==> src/rtl/note_judge.sv <==
// Hit-window timing judge for one rhythm-game lane.
// Grades one button press per note as perfect/good, or reports a miss.
module note_judge #(
    parameter int WIN_TICKS  = 8,
    parameter int PERF_TICKS = 2,
    parameter int CNT_W      = 6
) (
    input  logic             i_Clk,
    input  logic             i_Rst,
    input  logic             i_Tick,
    input  logic             i_NoteOpen,
    input  logic             i_Btn,
    output logic             o_Hit,
    output logic             o_Miss,
    output logic             o_Perfect,
    output logic [CNT_W-1:0] o_Offset,
    output logic             o_Busy
);

    typedef enum logic {
        IDLE,
        OPEN
    } state_t;

    localparam logic [CNT_W-1:0] LAST = CNT_W'(2 * WIN_TICKS);
    localparam logic [CNT_W-1:0] MID  = CNT_W'(WIN_TICKS);
    localparam logic [CNT_W-1:0] PERF = CNT_W'(PERF_TICKS);

    state_t           state, state_n;
    logic [CNT_W-1:0] cnt, cnt_n;
    logic             btn_s1, btn_s2, btn_prev;
    logic             press;
    logic             hit_n, miss_n, perf_n;
    logic [CNT_W-1:0] off_n;
    logic [CNT_W-1:0] diff, mag;

    assign press = btn_s2 & ~btn_prev;
    assign diff  = cnt - MID;
    assign mag   = diff[CNT_W-1] ? (~diff + 1'b1) : diff;

    always_ff @(posedge i_Clk or negedge i_Rst) begin
        if (!i_Rst) begin
            btn_s1    <= 1'b0;
            btn_s2    <= 1'b0;
            btn_prev  <= 1'b0;
            state     <= IDLE;
            cnt       <= '0;
            o_Hit     <= 1'b0;
            o_Miss    <= 1'b0;
            o_Perfect <= 1'b0;
            o_Offset  <= '0;
            o_Busy    <= 1'b0;
        end else begin
            btn_s1    <= i_Btn;
            btn_s2    <= btn_s1;
            btn_prev  <= btn_s2;
            state     <= state_n;
            cnt       <= cnt_n;
            o_Hit     <= hit_n;
            o_Miss    <= miss_n;
            o_Perfect <= perf_n;
            o_Offset  <= off_n;
            o_Busy    <= (state_n == OPEN);
        end
    end

    // Press beats expiry beats re-open; a coincident NoteOpen restarts the window.
    always_comb begin
        state_n = state;
        cnt_n   = cnt;
        hit_n   = 1'b0;
        miss_n  = 1'b0;
        perf_n  = 1'b0;
        off_n   = o_Offset;
        unique case (state)
            IDLE: begin
                if (i_NoteOpen) begin
                    state_n = OPEN;
                    cnt_n   = '0;
                end
            end
            OPEN: begin
                if (press) begin
                    hit_n   = 1'b1;
                    perf_n  = (mag <= PERF);
                    off_n   = diff;
                    cnt_n   = '0;
                    state_n = i_NoteOpen ? OPEN : IDLE;
                end else if (i_Tick && cnt == LAST) begin
                    miss_n  = 1'b1;
                    cnt_n   = '0;
                    state_n = i_NoteOpen ? OPEN : IDLE;
                end else if (i_NoteOpen) begin
                    miss_n = 1'b1;
                    cnt_n  = '0;
                end else if (i_Tick) begin
                    cnt_n = cnt + 1'b1;
                end
            end
        endcase
    end

endmodule

==> config.mk <==
export PLATFORM = ihp-sg13g2
export DESIGN_NAME = note_judge
export DESIGN_NICKNAME = d
export VERILOG_FILES = /design/src/rtl/note_judge.sv
export SDC_FILE = /design/constraint.sdc
export NUM_CORES = 1
export LEC_CHECK = 0
export BUFFER_PORTS_ARGS = -buffer_cell sg13g2_buf_2
export CAP_MARGIN = 20
export CELL_PAD_IN_SITES_DETAIL_PLACEMENT = 1
export CELL_PAD_IN_SITES_GLOBAL_PLACEMENT = 2
export CORE_MARGIN = 20
export CORE_UTILIZATION = 37
export CTS_CLUSTER_DIAMETER = 120
export DETAILED_ROUTE_END_ITERATION = 16
export PLACE_DENSITY = 0.88
export REMOVE_ABC_BUFFERS = 1
export SLEW_MARGIN = 10
export SYNTH_ARGS = -nofsm -noshare
export SYNTH_HDL_FRONTEND = slang
export SYNTH_SLANG_ARGS = --single-unit
export TNS_END_PERCENT = 20
==> constraint.sdc <==
create_clock -name i_Clk -period 1.3 [get_ports i_Clk]
set_clock_uncertainty 0.2 [all_clocks]
set_input_delay 0.065 -clock i_Clk [delete_from_list [all_inputs] [get_ports i_Clk]]
set_output_delay 0.065 -clock i_Clk [all_outputs]
set_load 0.005 [all_outputs]
==> summary.log, run 1 <==
[floorplan] Starting Density 41.0%
[floorplan] area of the core 3980 µm²
[setup_path] launching element type of the critical path primary input
[place] count of port buffers added during placement 14
[detailed_routing] detailed-routing iteration count for the pre-antenna-repair pass 4
[sta] Setup-failing EPs final 0
[setup_path] worst reg2reg startpoint cnt[1]
[global_routing] total global routing overflow 0
[cts] Clk Latency, worst-skew pair 180 ps
[sta] unrepaired setup endpoints after global routing false
[yosys] top post-synthesis cells by area dfrbpq_1, o21ai_1, nand2_1
[sta] Hold Violations, Final 0
[sta] time the final worst path needs with I/O delays and setup 1260 ps
[cts] TritonCTS clock tree done
[sta] slew at the pin closest to its max-slew limit 229 ps
[yosys] dominant cell by count in the synthesized netlist dfrbpq_1
[sta] number of pins exceeding their max-slew limit in the final report 0
[setup_path] cell with the biggest individual delay on the critical path dlygate4sd3_1
[floorplan] Vert. Die Dim 106 µm
[yosys] post-synthesis cell type count 28
[setup_path] flop2flop setup slack 110 ps
[cts] Clock Sink Count 19
[sta] max-fanout violation count 0
[yosys] YS warnings 1
[floorplan] Chip Width 106 µm
[yosys] proportion of netlist area held by the largest area contributor 57.1%
[setup_path] critical path type primary input to flop
[sta] Max Freq 0.795 GHz
[setup_path] critical path fanouts, max 8
[yosys] leading post-synthesis cells by instance count dfrbpq_1, o21ai_1, nand2_1, nor2_1, inv_1
[setup_path] largest incremental delay on the critical path 360 ps
[sta] final setup TNS 0 ps
[worst_hold_path] instance count along the most critical hold path 0
[worst_hold_path] Hold Path Sink btn_prev
[floorplan] top-level I/O count 15
[detailed_routing] Post-route DRC 0
[detailed_routing] total vias in the final route 736
[yosys] number of synthesized register bits 19
[power] final total power 1.13 mW
[floorplan] die area 11,300 µm²
[cells_and_area] filler cell count 278
[cts] Longest Clk Path Bufs 2
[sta] Period Utilization, post-route 96.7%
[cells_and_area] share of final-layout standard cells stronger than drive strength 1 18.3%
[global_routing] initial antenna violation count 0
[power] Power Density 591 nW/µm²
[cells_and_area] Synth-to-Final Area Change 17.6%
[setup_path] worst reg2reg endpoint cnt[4]
[power] LEAKAGE 126 nW
[place] GP Congestion 0.473
[setup_path] number of cells traversed by the worst register-to-register path 4
[yosys] library cell with the largest summed area after synthesis dfrbpq_1
[yosys] Netlist Area Pre-Place 1630 µm²
[cts] H-tree depth reported by CTS 2
[detailed_routing] Avg WL per Cell 25.0 µm
[setup_path] kind of cell with the highest combined delay on the critical path buffers and inverters
[global_routing] global routing usage summed across all routing layers 4.06%
[floorplan] Tap Cells 0
[detailed_routing] violation count after the first detailed-route iteration 65
[setup_path] Worst setup EP type flop
[setup_path] cells along the critical path dlygate4sd3_1 > buf_2 > nor2b_1 > nand3_1 > nor3_1 > a21o_1
[yosys] sequential element share of the synthesized area 57.1%
[sta] max-slew headroom at the worst pin 90.9%
[detailed_routing] wirelength, routed 3000 µm
[place] Detail Placement HPWL 2220 µm
[detailed_routing] Antenna Violating Nets Remaining 0
[yosys] most used flip-flop cell after synthesis dfrbpq_1
[power] Max rail drop VDD 0.00204 V
[cts] total CTS buffers 5
[cts] clock root buffer buf_2
[status] outcome finished clean
[cells_and_area] final net count 126
[detailed_routing] Vias per Instance 6.13
[global_routing] pin count of the biggest net entering global routing 9
[worst_hold_path] worst min path class flop to flop
[setup_path] worst endpoint data arrival time 1130 ps
[worst_hold_path] start point of the worst min-delay path btn_s2
[run] number of maximum-capacitance violations 0
[yosys] cells after synthesis 89
[cells_and_area] diode count 0
[global_routing] vias in the first global route 774
[global_routing] wire length of the first global-routing pass 4830 µm
[cts] CTS clk-pin slew, worst paths 60 ps
[floorplan] row cnt 16
[setup_path] worst endpoint required time 1170 ps
[yosys] Avg Synthesized Cell Area 18.3 µm²
[setup_path] buffers and inverters on the worst path 2
==> cell type report <==
cell class	instances	area, µm²	area share, %
multi-input cells	63	640	33.4
clock inverters	1	5.44	0.284
flip-flops and latches	19	931	48.6
inverters	5	27.2	1.42
clock buffers	5	45.4	2.37
repair buffers	27	267	13.9
==> layout by cell type, fill, tap and decap left out, types with 2 or more instances in the layout <==
| cell | synthesis | layout |
|---|---|---|
| dfrbpq_1 | 19 | 19 |
| buf_2 | 0 | 19 |
| o21ai_1 | 12 | 12 |
| nand2_1 | 10 | 10 |
| buf_1 | 1 | 8 |
| inv_1 | 5 | 6 |
| nor2_1 | 6 | 6 |
| dlygate4sd3_1 | 0 | 5 |
| a21o_1 | 4 | 4 |
| a21oi_1 | 4 | 4 |
| nand3_1 | 3 | 3 |
| nand4_1 | 3 | 3 |
| xor2_1 | 2 | 2 |
| a221oi_1 | 2 | 2 |
| nor2b_1 | 2 | 2 |
| nor3_1 | 2 | 2 |
==> worst register-to-register path, stage delays in order (launching register included) <==
cell and delay (ps):
dfrbpq_1 250, or4_1 260, nor3_2 160, o21ai_1 100, a21o_1 120
==> layer usage <==
layer | track usage (%) | wire [µm] | vias up
Metal2 | 10.2 | 1610 | 337
Metal5 | 0 | 0 | -
Metal1 | - | - | 389
Metal3 | 6.52 | 1340 | 10
Metal4 | 0 | 52 | 0
==> cells by family after synthesis <==
kind of cell	count (synthesis)	share of synthesized area, %
and+or+nand+nor	36	20.5
AOI/OAI and AO/OA	22	13.8
DFF	19	57.1
buffers and inverters	7	3.56
xor gates and xnor gates	3	2.67
muxes	2	2.34
==> metrics by stage <==
step	utilization (%)	cell area [µm²]	worst slack, ps	std cells	hold slack [ps]
finish	48.2	1920	42.8	120	38.9
global route	48.2	1920	21.8	120	65.5
CTS	48.0	1910	76.2	119	41.6
floorplan	-	1600	149	87	-103
detailed placement	44.7	1780	109	108	-42.8
global placement	44.7	1780	137	108	-42.9
==> power breakdown <==
group / total (mW) / switching [mW] / internal [mW]
clock: 0.200 / 0.121 / 0.0788
combinational: 0.0988 / 0.0499 / 0.0489
sequential: 0.834 / 0.0139 / 0.820
total: 1.13 / 0.185 / 0.947
==> sequential cells by signal (all words and copies together), names as in the netlist <==
signal and cells:
o_Hit 1, btn_s2 1, o_Perfect 1, state 1, o_Miss 1, btn_prev 1
btn_s1 1, o_Offset 6, cnt 6
==> what timing repair did <==
action                                  in CTS  in global routing
setup buffers                                0                  1
hold buffers                                 5                  0
endpoints found under the setup margin       0                  1
hold endpoints to repair                    14                  0
gates resized for setup                      0                  0
==> worst max-delay path by stage <==
stage | startpoint | endpoint | cells after the start | slack [ps]
after floorplan | state | o_Perfect | 4 | 150
after global placement | cnt[3] | cnt[5] | 4 | 140
after detailed placement | cnt[3] | cnt[5] | 4 | 110
after CTS | i_NoteOpen | cnt[0] | 6 | 80
after global routing | i_NoteOpen | cnt[0] | 6 | 20
final | i_NoteOpen | cnt[0] | 6 | 40
(Power assumes the default switching activity.)
==> run 2, diff against run 1 <==
==> constraint.sdc (replaced) <==
create_clock -name i_Clk -period 1.4 [get_ports i_Clk]
set_clock_uncertainty 0.2 [all_clocks]
set_input_delay 0.07 -clock i_Clk [delete_from_list [all_inputs] [get_ports i_Clk]]
set_output_delay 0.07 -clock i_Clk [all_outputs]
set_load 0.005 [all_outputs]
==> run 2 against run 1 <==
Cell count shrank 2.5%. Wire length decreased by 0.60%. Sequential power decreased by 7.2%. Sequential share of layout area increased by 0.37 points. First-iteration DRC count is 17% lower. Non-clock buffer count fell by 3.
==> summary.log, run 2 (synthesis gave the netlist of run 1 again) <==
[global_routing] initial antenna violation count 0 [unchanged]
[detailed_routing] violation count after the first detailed-route iteration 54 [-17%]
[cts] Clk Latency, worst-skew pair 190 ps [about the same]
[setup_path] Worst setup EP type flop
[status] outcome finished clean
[cts] TritonCTS clock tree done
[setup_path] cells along the critical path dlygate4sd3_1 > buf_2 > and2_1 > o21ai_1 > nand2_1 > a21oi_1 > dlygate4sd3_1
[floorplan] Tap Cells 0 [unchanged]
[power] Max rail drop VDD 0.00280 V [+37%]
[sta] final setup TNS 0 ps [unchanged]
[sta] slew at the pin closest to its max-slew limit 230 ps [+1.19 ps]
[sta] max-slew headroom at the worst pin 90.8% [about the same]
[detailed_routing] wirelength, routed 2980 µm [-0.60%]
[run] number of maximum-capacitance violations 0 [unchanged]
[setup_path] flop2flop setup slack 70 ps [-40 ps]
[place] Detail Placement HPWL 2260 µm [+1.4%]
[cts] H-tree depth reported by CTS 2 [unchanged]
[setup_path] worst reg2reg startpoint btn_s2
[setup_path] CP most frequent cell dlygate4sd3_1
[detailed_routing] Antenna Violating Nets Remaining 0 [unchanged]
[detailed_routing] Post-route DRC 0 [unchanged]
[cells_and_area] most common library cell in the layout ignoring fill and taps buf_2
[cells_and_area] largest registers ranked by flip-flop count cnt (6), o_Offset (6)
[setup_path] launching instance or port of the critical path i_Tick
[setup_path] largest incremental delay on the critical path 370 ps [about the same]
[sta] Setup-failing EPs final 0 [unchanged]
[sta] Max Freq 0.741 GHz
[global_routing] wire length of the first global-routing pass 4920 µm [+1.8%]
[power] LEAKAGE 127 nW [+0.79%]
[sta] time the final worst path needs with I/O delays and setup 1350 ps
[cts] CTS clk-pin slew, worst paths 60 ps [about the same]
[setup_path] critical path type primary input to flop
[floorplan] row cnt 16 [unchanged]
[detailed_routing] Vias per Instance 6.04 [-1.5%]
[setup_path] critical path depth 7 [+1]
[floorplan] Vert. Die Dim 106 µm [unchanged]
[sta] max-fanout violation count 0 [unchanged]
[floorplan] Starting Density 41.0% [unchanged]
[setup_path] kind of cell with the highest combined delay on the critical path buffers and inverters
[setup_path] worst endpoint data arrival time 1220 ps [+90 ps]
[detailed_routing] total vias in the final route 707 [-3.9%]
[place] count of port buffers added during placement 14 [unchanged]
[cells_and_area] Synth-to-Final Area Change 16.7%
[detailed_routing] detailed-routing iteration count for the pre-antenna-repair pass 4 [unchanged]
[setup_path] launching element type of the critical path primary input
[power] Power Density 552 nW/µm² [-6.6%]
[sta] number of pins exceeding their max-slew limit in the final report 0 [unchanged]
[cells_and_area] share of final-layout standard cells stronger than drive strength 1 20.5% [+2.2 points]
[cts] Longest Clk Path Bufs 2 [unchanged]
[detailed_routing] length of routed Metal3 wiring 1270 µm [-5.1%]
[floorplan] area of the core 3980 µm² [unchanged]
[cells_and_area] diode count 0 [unchanged]
[setup_path] worst reg2reg endpoint cnt[1]
[global_routing] total global routing overflow 0 [unchanged]
[setup_path] cell with the biggest individual delay on the critical path dlygate4sd3_1
[setup_path] number of cells traversed by the worst register-to-register path 5 [+1]
[floorplan] die area 11,300 µm² [unchanged]
[global_routing] global routing usage summed across all routing layers 4.14% [+0.075 points]
[detailed_routing] Metal4 wirelength from detailed routing 30 µm [-42%]
[sta] Hold Violations, Final 0 [unchanged]
[setup_path] crit path capture cnt[1]
[global_routing] pin count of the biggest net entering global routing 9 [unchanged]
[detailed_routing] Avg WL per Cell 25.5 µm [+1.9%]
[cts] total CTS buffers 5 [unchanged]
[global_routing] vias in the first global route 770 [-0.52%]
[setup_path] worst endpoint required time 1270 ps [+100 ps]
[sta] Period Utilization, post-route 96.4%
[cells_and_area] final net count 123 [-2.4%]
[worst_hold_path] worst min path class flop to flop
[cells_and_area] most frequent cells in the layout buf_2, dfrbpq_1, o21ai_1, nand2_1
[sta] final worst hold slack 2.40 ps [-36.5 ps]
[setup_path] buffers and inverters on the worst path 3 [+1]
[place] GP Congestion 0.485 [+2.4%]
[floorplan] Chip Width 106 µm [unchanged]
[floorplan] top-level I/O count 15 [unchanged]
[detailed_routing] routed length on Metal2 1680 µm [+4.5%]
[cts] clock root buffer buf_2
[setup_path] critical path fanouts, max 6 [-2]
[cts] Clock Sink Count 19 [unchanged]
[run 2: cell types whose count changed in the layout (fill, tap and decap cells not counted)]
cell	change
buf_1	-4
buf_2	+1
nand2b_1	-1
nand2b_2	+1
[run 2: how the worst min path moves through the flow]
stage / start / end / slack, ps / cells past startpoint
after floorplan: i_Btn / btn_s1 / -100 / 0
after global placement: i_Btn / btn_s1 / -40 / 1
after detailed placement: i_Btn / btn_s1 / -40 / 1
after CTS: btn_s1 / btn_s2 / 5 / 0
after global routing: btn_s1 / btn_s2 / 8 / 0
final: btn_s1 / btn_s2 / 2 / 0
[run 2: final cells by class]
type / instances / area, µm²
multi-input combinational: 63 / 646
inverter: 5 / 27.2
fill: 276 / 2080
sequential: 19 / 931
clock buffer: 5 / 45.4
timing repair buffer: 24 / 247
clock inverter: 1 / 5.44
[run 2: power by group]
part / internal [mW] / switching, mW
logic: 0.0454 / 0.0453
clock network: 0.0730 / 0.112
registers: 0.761 / 0.0126
total: 0.880 / 0.169
[run 2: per-layer routing]
layer	up-vias	global-route usage [%]	share of wire, %
Metal1	384	-	-
Metal2	314	10.5	56
Metal3	9	6.52	43
Metal4	0	0	1.0
Metal5	-	0	0
[run 2: through the flow]
stage	util [%]	std cells	instance area (µm²)	total power, mW	setup WS (ps)
final	47.8	117	1900	1.05	50.3
after floorplan	-	87	1600	0.821	249
after global placement	44.3	106	1760	0.866	202
after global routing	47.8	117	1900	1.10	-6.97
after detailed placement	44.3	106	1760	0.869	160
after CTS	47.6	117	1890	1.06	71.2
[run 2: worst register-to-register path, stage by stage (launching register included)]
cell and delay [ps]:
dfrbpq_1 220, nor2b_1 210, o21ai_1 100, nand2_1 50, a21oi_1 60, dlygate4sd3_1 380
[run 2: repair_timing]
item | CTS | global route
hold endpoints to repair | 14 | 0
setup endpoints to repair | 0 | 1
hold buffers | 5 | 0
setup buffers | 0 | 0
resized for setup | 0 | 2
==> run 3, diff against run 2 <==
--- a/config.mk
+++ b/config.mk
@@ -10,10 +10,10 @@
 export CELL_PAD_IN_SITES_DETAIL_PLACEMENT = 1
 export CELL_PAD_IN_SITES_GLOBAL_PLACEMENT = 2
 export CORE_MARGIN = 20
-export CORE_UTILIZATION = 37
+export CORE_UTILIZATION = 34
 export CTS_CLUSTER_DIAMETER = 120
 export DETAILED_ROUTE_END_ITERATION = 16
-export PLACE_DENSITY = 0.88
+export PLACE_DENSITY = 0.85
 export REMOVE_ABC_BUFFERS = 1
 export SLEW_MARGIN = 10
 export SYNTH_ARGS = -nofsm -noshare
==> constraint.sdc (replaced) <==
create_clock -name i_Clk -period 1.15 [get_ports i_Clk]
set_clock_uncertainty 0.2 [all_clocks]
set_input_delay 0.0575 -clock i_Clk [delete_from_list [all_inputs] [get_ports i_Clk]]
set_output_delay 0.0575 -clock i_Clk [all_outputs]
set_load 0.005 [all_outputs]
==> run 3 against run 2 <==
Global-route usage is 0.36 points lower. First-iteration DRC count is 41% lower. Clock power is 19% higher. Worst hold slack better by 34 ps. Sequential share of layout area is 2.2 points lower. Utilization is 2.5 points lower. Combinational power is 29% higher. Sequential power is 22% higher. Power is 22% higher. Largest power group unchanged. Via count is 4.7% higher. Flip-flop and latch count stayed put.
==> summary.log, run 3 (synthesis gave the netlist of run 1 again) <==
[cts] H-tree depth reported by CTS 2 [unchanged]
[cells_and_area] share of final-layout standard cells stronger than drive strength 1 20.9% [+0.42 points]
[detailed_routing] Avg WL per Cell 23.0 µm [-9.8%]
[global_routing] initial antenna violation count 0 [unchanged]
[setup_path] cells along the critical path dlygate4sd3_1 > buf_2 > nor2b_2 > nand3_1 > nor3_1 > a21o_1
[setup_path] launching element type of the critical path primary input
[floorplan] row cnt 17 [+1]
[cts] TritonCTS clock tree done
[power] Clk pwr share 17.2% [-0.4 points]
[sta] number of pins exceeding their max-slew limit in the final report 0 [unchanged]
[cells_and_area] cell area after layout 2000 µm² [+5.1%]
[global_routing] global routing usage summed across all routing layers 3.77% [-0.36 points]
[floorplan] Tap Cells 0 [unchanged]
[sta] min setup slack post-route 23.7 ps [-26.7 ps]
[cells_and_area] area of combinational cells with multiple inputs 644 µm² [-0.28%]
[setup_path] cell with the biggest individual delay on the critical path dlygate4sd3_1
[cells_and_area] Synth-to-Final Area Change 22.6%
[sta] Hold Violations, Final 0 [unchanged]
[global_routing] wire length of the first global-routing pass 4910 µm [-0.14%]
[cells_and_area] filler cell count 317 [+15%]
[sta] slew at the pin closest to its max-slew limit 184 ps [-45.9 ps]
[setup_path] largest incremental delay on the critical path 360 ps [about the same]
[cts] Longest Clk Path Bufs 2 [unchanged]
[setup_path] worst endpoint required time 1020 ps [-250 ps]
[setup_path] critical path type primary input to flop
[setup_path] Worst setup EP type flop
[sta] Setup-failing EPs final 0 [unchanged]
[cells_and_area] area occupied by registers 934 µm² [+0.39%]
[power] internal power contribution 1.08 mW [+22%]
[cells_and_area] most frequent cells in the layout buf_2, dfrbpq_1, buf_1, o21ai_1, nand2_1
[global_routing] pin count of the biggest net entering global routing 9 [unchanged]
[power] Flop pwr share 73.6% [about the same]
[sta] time the final worst path needs with I/O delays and setup 1130 ps
[cells_and_area] largest registers ranked by flip-flop count cnt (6), o_Offset (6)
[detailed_routing] Post-route DRC 0 [unchanged]
[power] final total power 1.28 mW [+22%]
[cells_and_area] most common library cell in the layout ignoring fill and taps buf_2
[sta] Max Freq 0.888 GHz
[setup_path] worst endpoint data arrival time 1000 ps [-220 ps]
[floorplan] Vert. Die Dim 109 µm [+2.7%]
[floorplan] Starting Density 36.9% [-4.0 points]
[setup_path] buffers and inverters on the worst path 2 [-1]
[cts] clock root buffer buf_2
[sta] unrepaired setup endpoints after global routing true
[floorplan] area of the core 4410 µm² [+11%]
[cts] total CTS buffers 5 [unchanged]
[detailed_routing] Vias per Instance 5.74 [-5.1%]
[cells_and_area] diode count 0 [unchanged]
[power] total net switching power 0.202 mW [+19%]
[power] Net Sw Frac 15.8% [-0.39 points]
[place] Detail Placement HPWL 2330 µm [+3.4%]
[place] count of port buffers added during placement 14 [unchanged]
[power] LEAKAGE 148 nW [+17%]
[power] Max rail drop VDD 0.00468 V [+67%]
[sta] final setup TNS 0 ps [unchanged]
[place] setup slack after placement 13.2 ps [-147 ps]
[place] placed cell areas 1830 µm² [+4.1%]
[detailed_routing] Antenna Violating Nets Remaining 0 [unchanged]
[global_routing] vias in the first global route 800 [+3.9%]
[setup_path] critical path fanouts, max 8 [+2]
[cells_and_area] final net count 135 [+9.8%]
[global_routing] total global routing overflow 0 [unchanged]
[detailed_routing] wirelength, routed 2960 µm [-0.57%]
[floorplan] Chip Width 109 µm [+2.7%]
[detailed_routing] total vias in the final route 740 [+4.7%]
[detailed_routing] detailed-routing iteration count for the pre-antenna-repair pass 4 [unchanged]
[detailed_routing] violation count after the first detailed-route iteration 32 [-41%]
[cts] CTS clk-pin slew, worst paths 50 ps [about the same]
[sta] Period Utilization, post-route 97.9%
[run] number of maximum-capacitance violations 0 [unchanged]
[sta] max-slew headroom at the worst pin 92.7% [+1.8 points]
[power] Power Density 641 nW/µm² [+16%]
[floorplan] top-level I/O count 15 [unchanged]
[cts] Clk Latency, worst-skew pair 190 ps [about the same]
[cells_and_area] final cell utilization of the core 45.3% [-2.5 points]
[status] outcome finished clean
[place] GP Congestion 0.506 [+4.3%]
[worst_hold_path] worst min path class flop to flop
[power] combinational group share of total power 9.1% [+0.5 points]
[setup_path] kind of cell with the highest combined delay on the critical path buffers and inverters
[cts] Clock Sink Count 19 [unchanged]
[floorplan] die area 11,900 µm² [+5.5%]
[sta] max-fanout violation count 0 [unchanged]
run 3: cell count changes in the layout (fill, tap and decap cells not counted):
cell,delta
dfrbpq_1,-2
nand2b_2,-1
nor2b_1,-1
buf_4,+1
nand2b_1,+1
buf_1,+11
nor2b_2,+1
dfrbpq_2,+2
run 3: per-layer routing:
metal / part of all wire [%] / wire [µm] / up-vias / track usage [%]
Metal2: 53 / 1570 / 322 / 9.08
Metal4: 1.5 / 45 / 0 / 0
Metal1: - / - / 406 / -
Metal5: 0 / 0 / - / 0
Metal3: 46 / 1350 / 12 / 6.34
run 3: cell type report:
type	instances	share of cell area, %
Timing Repair Buffer	36	17.1
Clock inverter	1	0.272
Clock buffer	5	2.27
Sequential cell	19	46.8
Inverter	5	1.36
Multi-Input combinational cell	63	32.2
run 3: power by group through the flow:
| stage | Sequential [mW] | Combinational [mW] | Clock [mW] |
|---|---|---|---|
| after CTS | 0.941 | 0.117 | 0.229 |
| final | 0.942 | 0.117 | 0.221 |
| after floorplan | 0.956 | 0.0432 | 0 |
| after global routing | 0.944 | 0.133 | 0.255 |
| after global placement | 0.953 | 0.105 | 0 |
| after detailed placement | 0.955 | 0.106 | 0 |
run 3: timing repair:
| action | CTS | global route |
|---|---|---|
| endpoints found under the hold margin | 13 | 0 |
| gates resized for setup | 1 | 3 |
| pin swaps | 2 | 5 |
| gates cloned | 0 | 0 |
| hold buffers | 5 | 0 |
| setup buffers | 0 | 2 |
| setup endpoints to repair | 2 | 9 |
run 3: worst paths after layout:
kind	depth (start not counted)	start	endpoint	slack, ps
hold / removal	0	btn_s2	btn_prev	40
min in group asynchronous	2	i_Rst	cnt[0]	230
setup reg to reg	4	cnt[4]	o_Perfect	30
max in group asynchronous	3	i_Rst	o_Offset[4]	260
hold reg to reg	0	btn_s2	btn_prev	40
setup / recovery	6	i_NoteOpen	cnt[4]	20
run 3: stage by stage:
step | hold WS, ps | std cells
floorplan | -110 | 87
global placement | -49.9 | 116
detailed placement | -47.9 | 116
CTS | 36.3 | 127
global route | 53.7 | 129
finish | 36.4 | 129
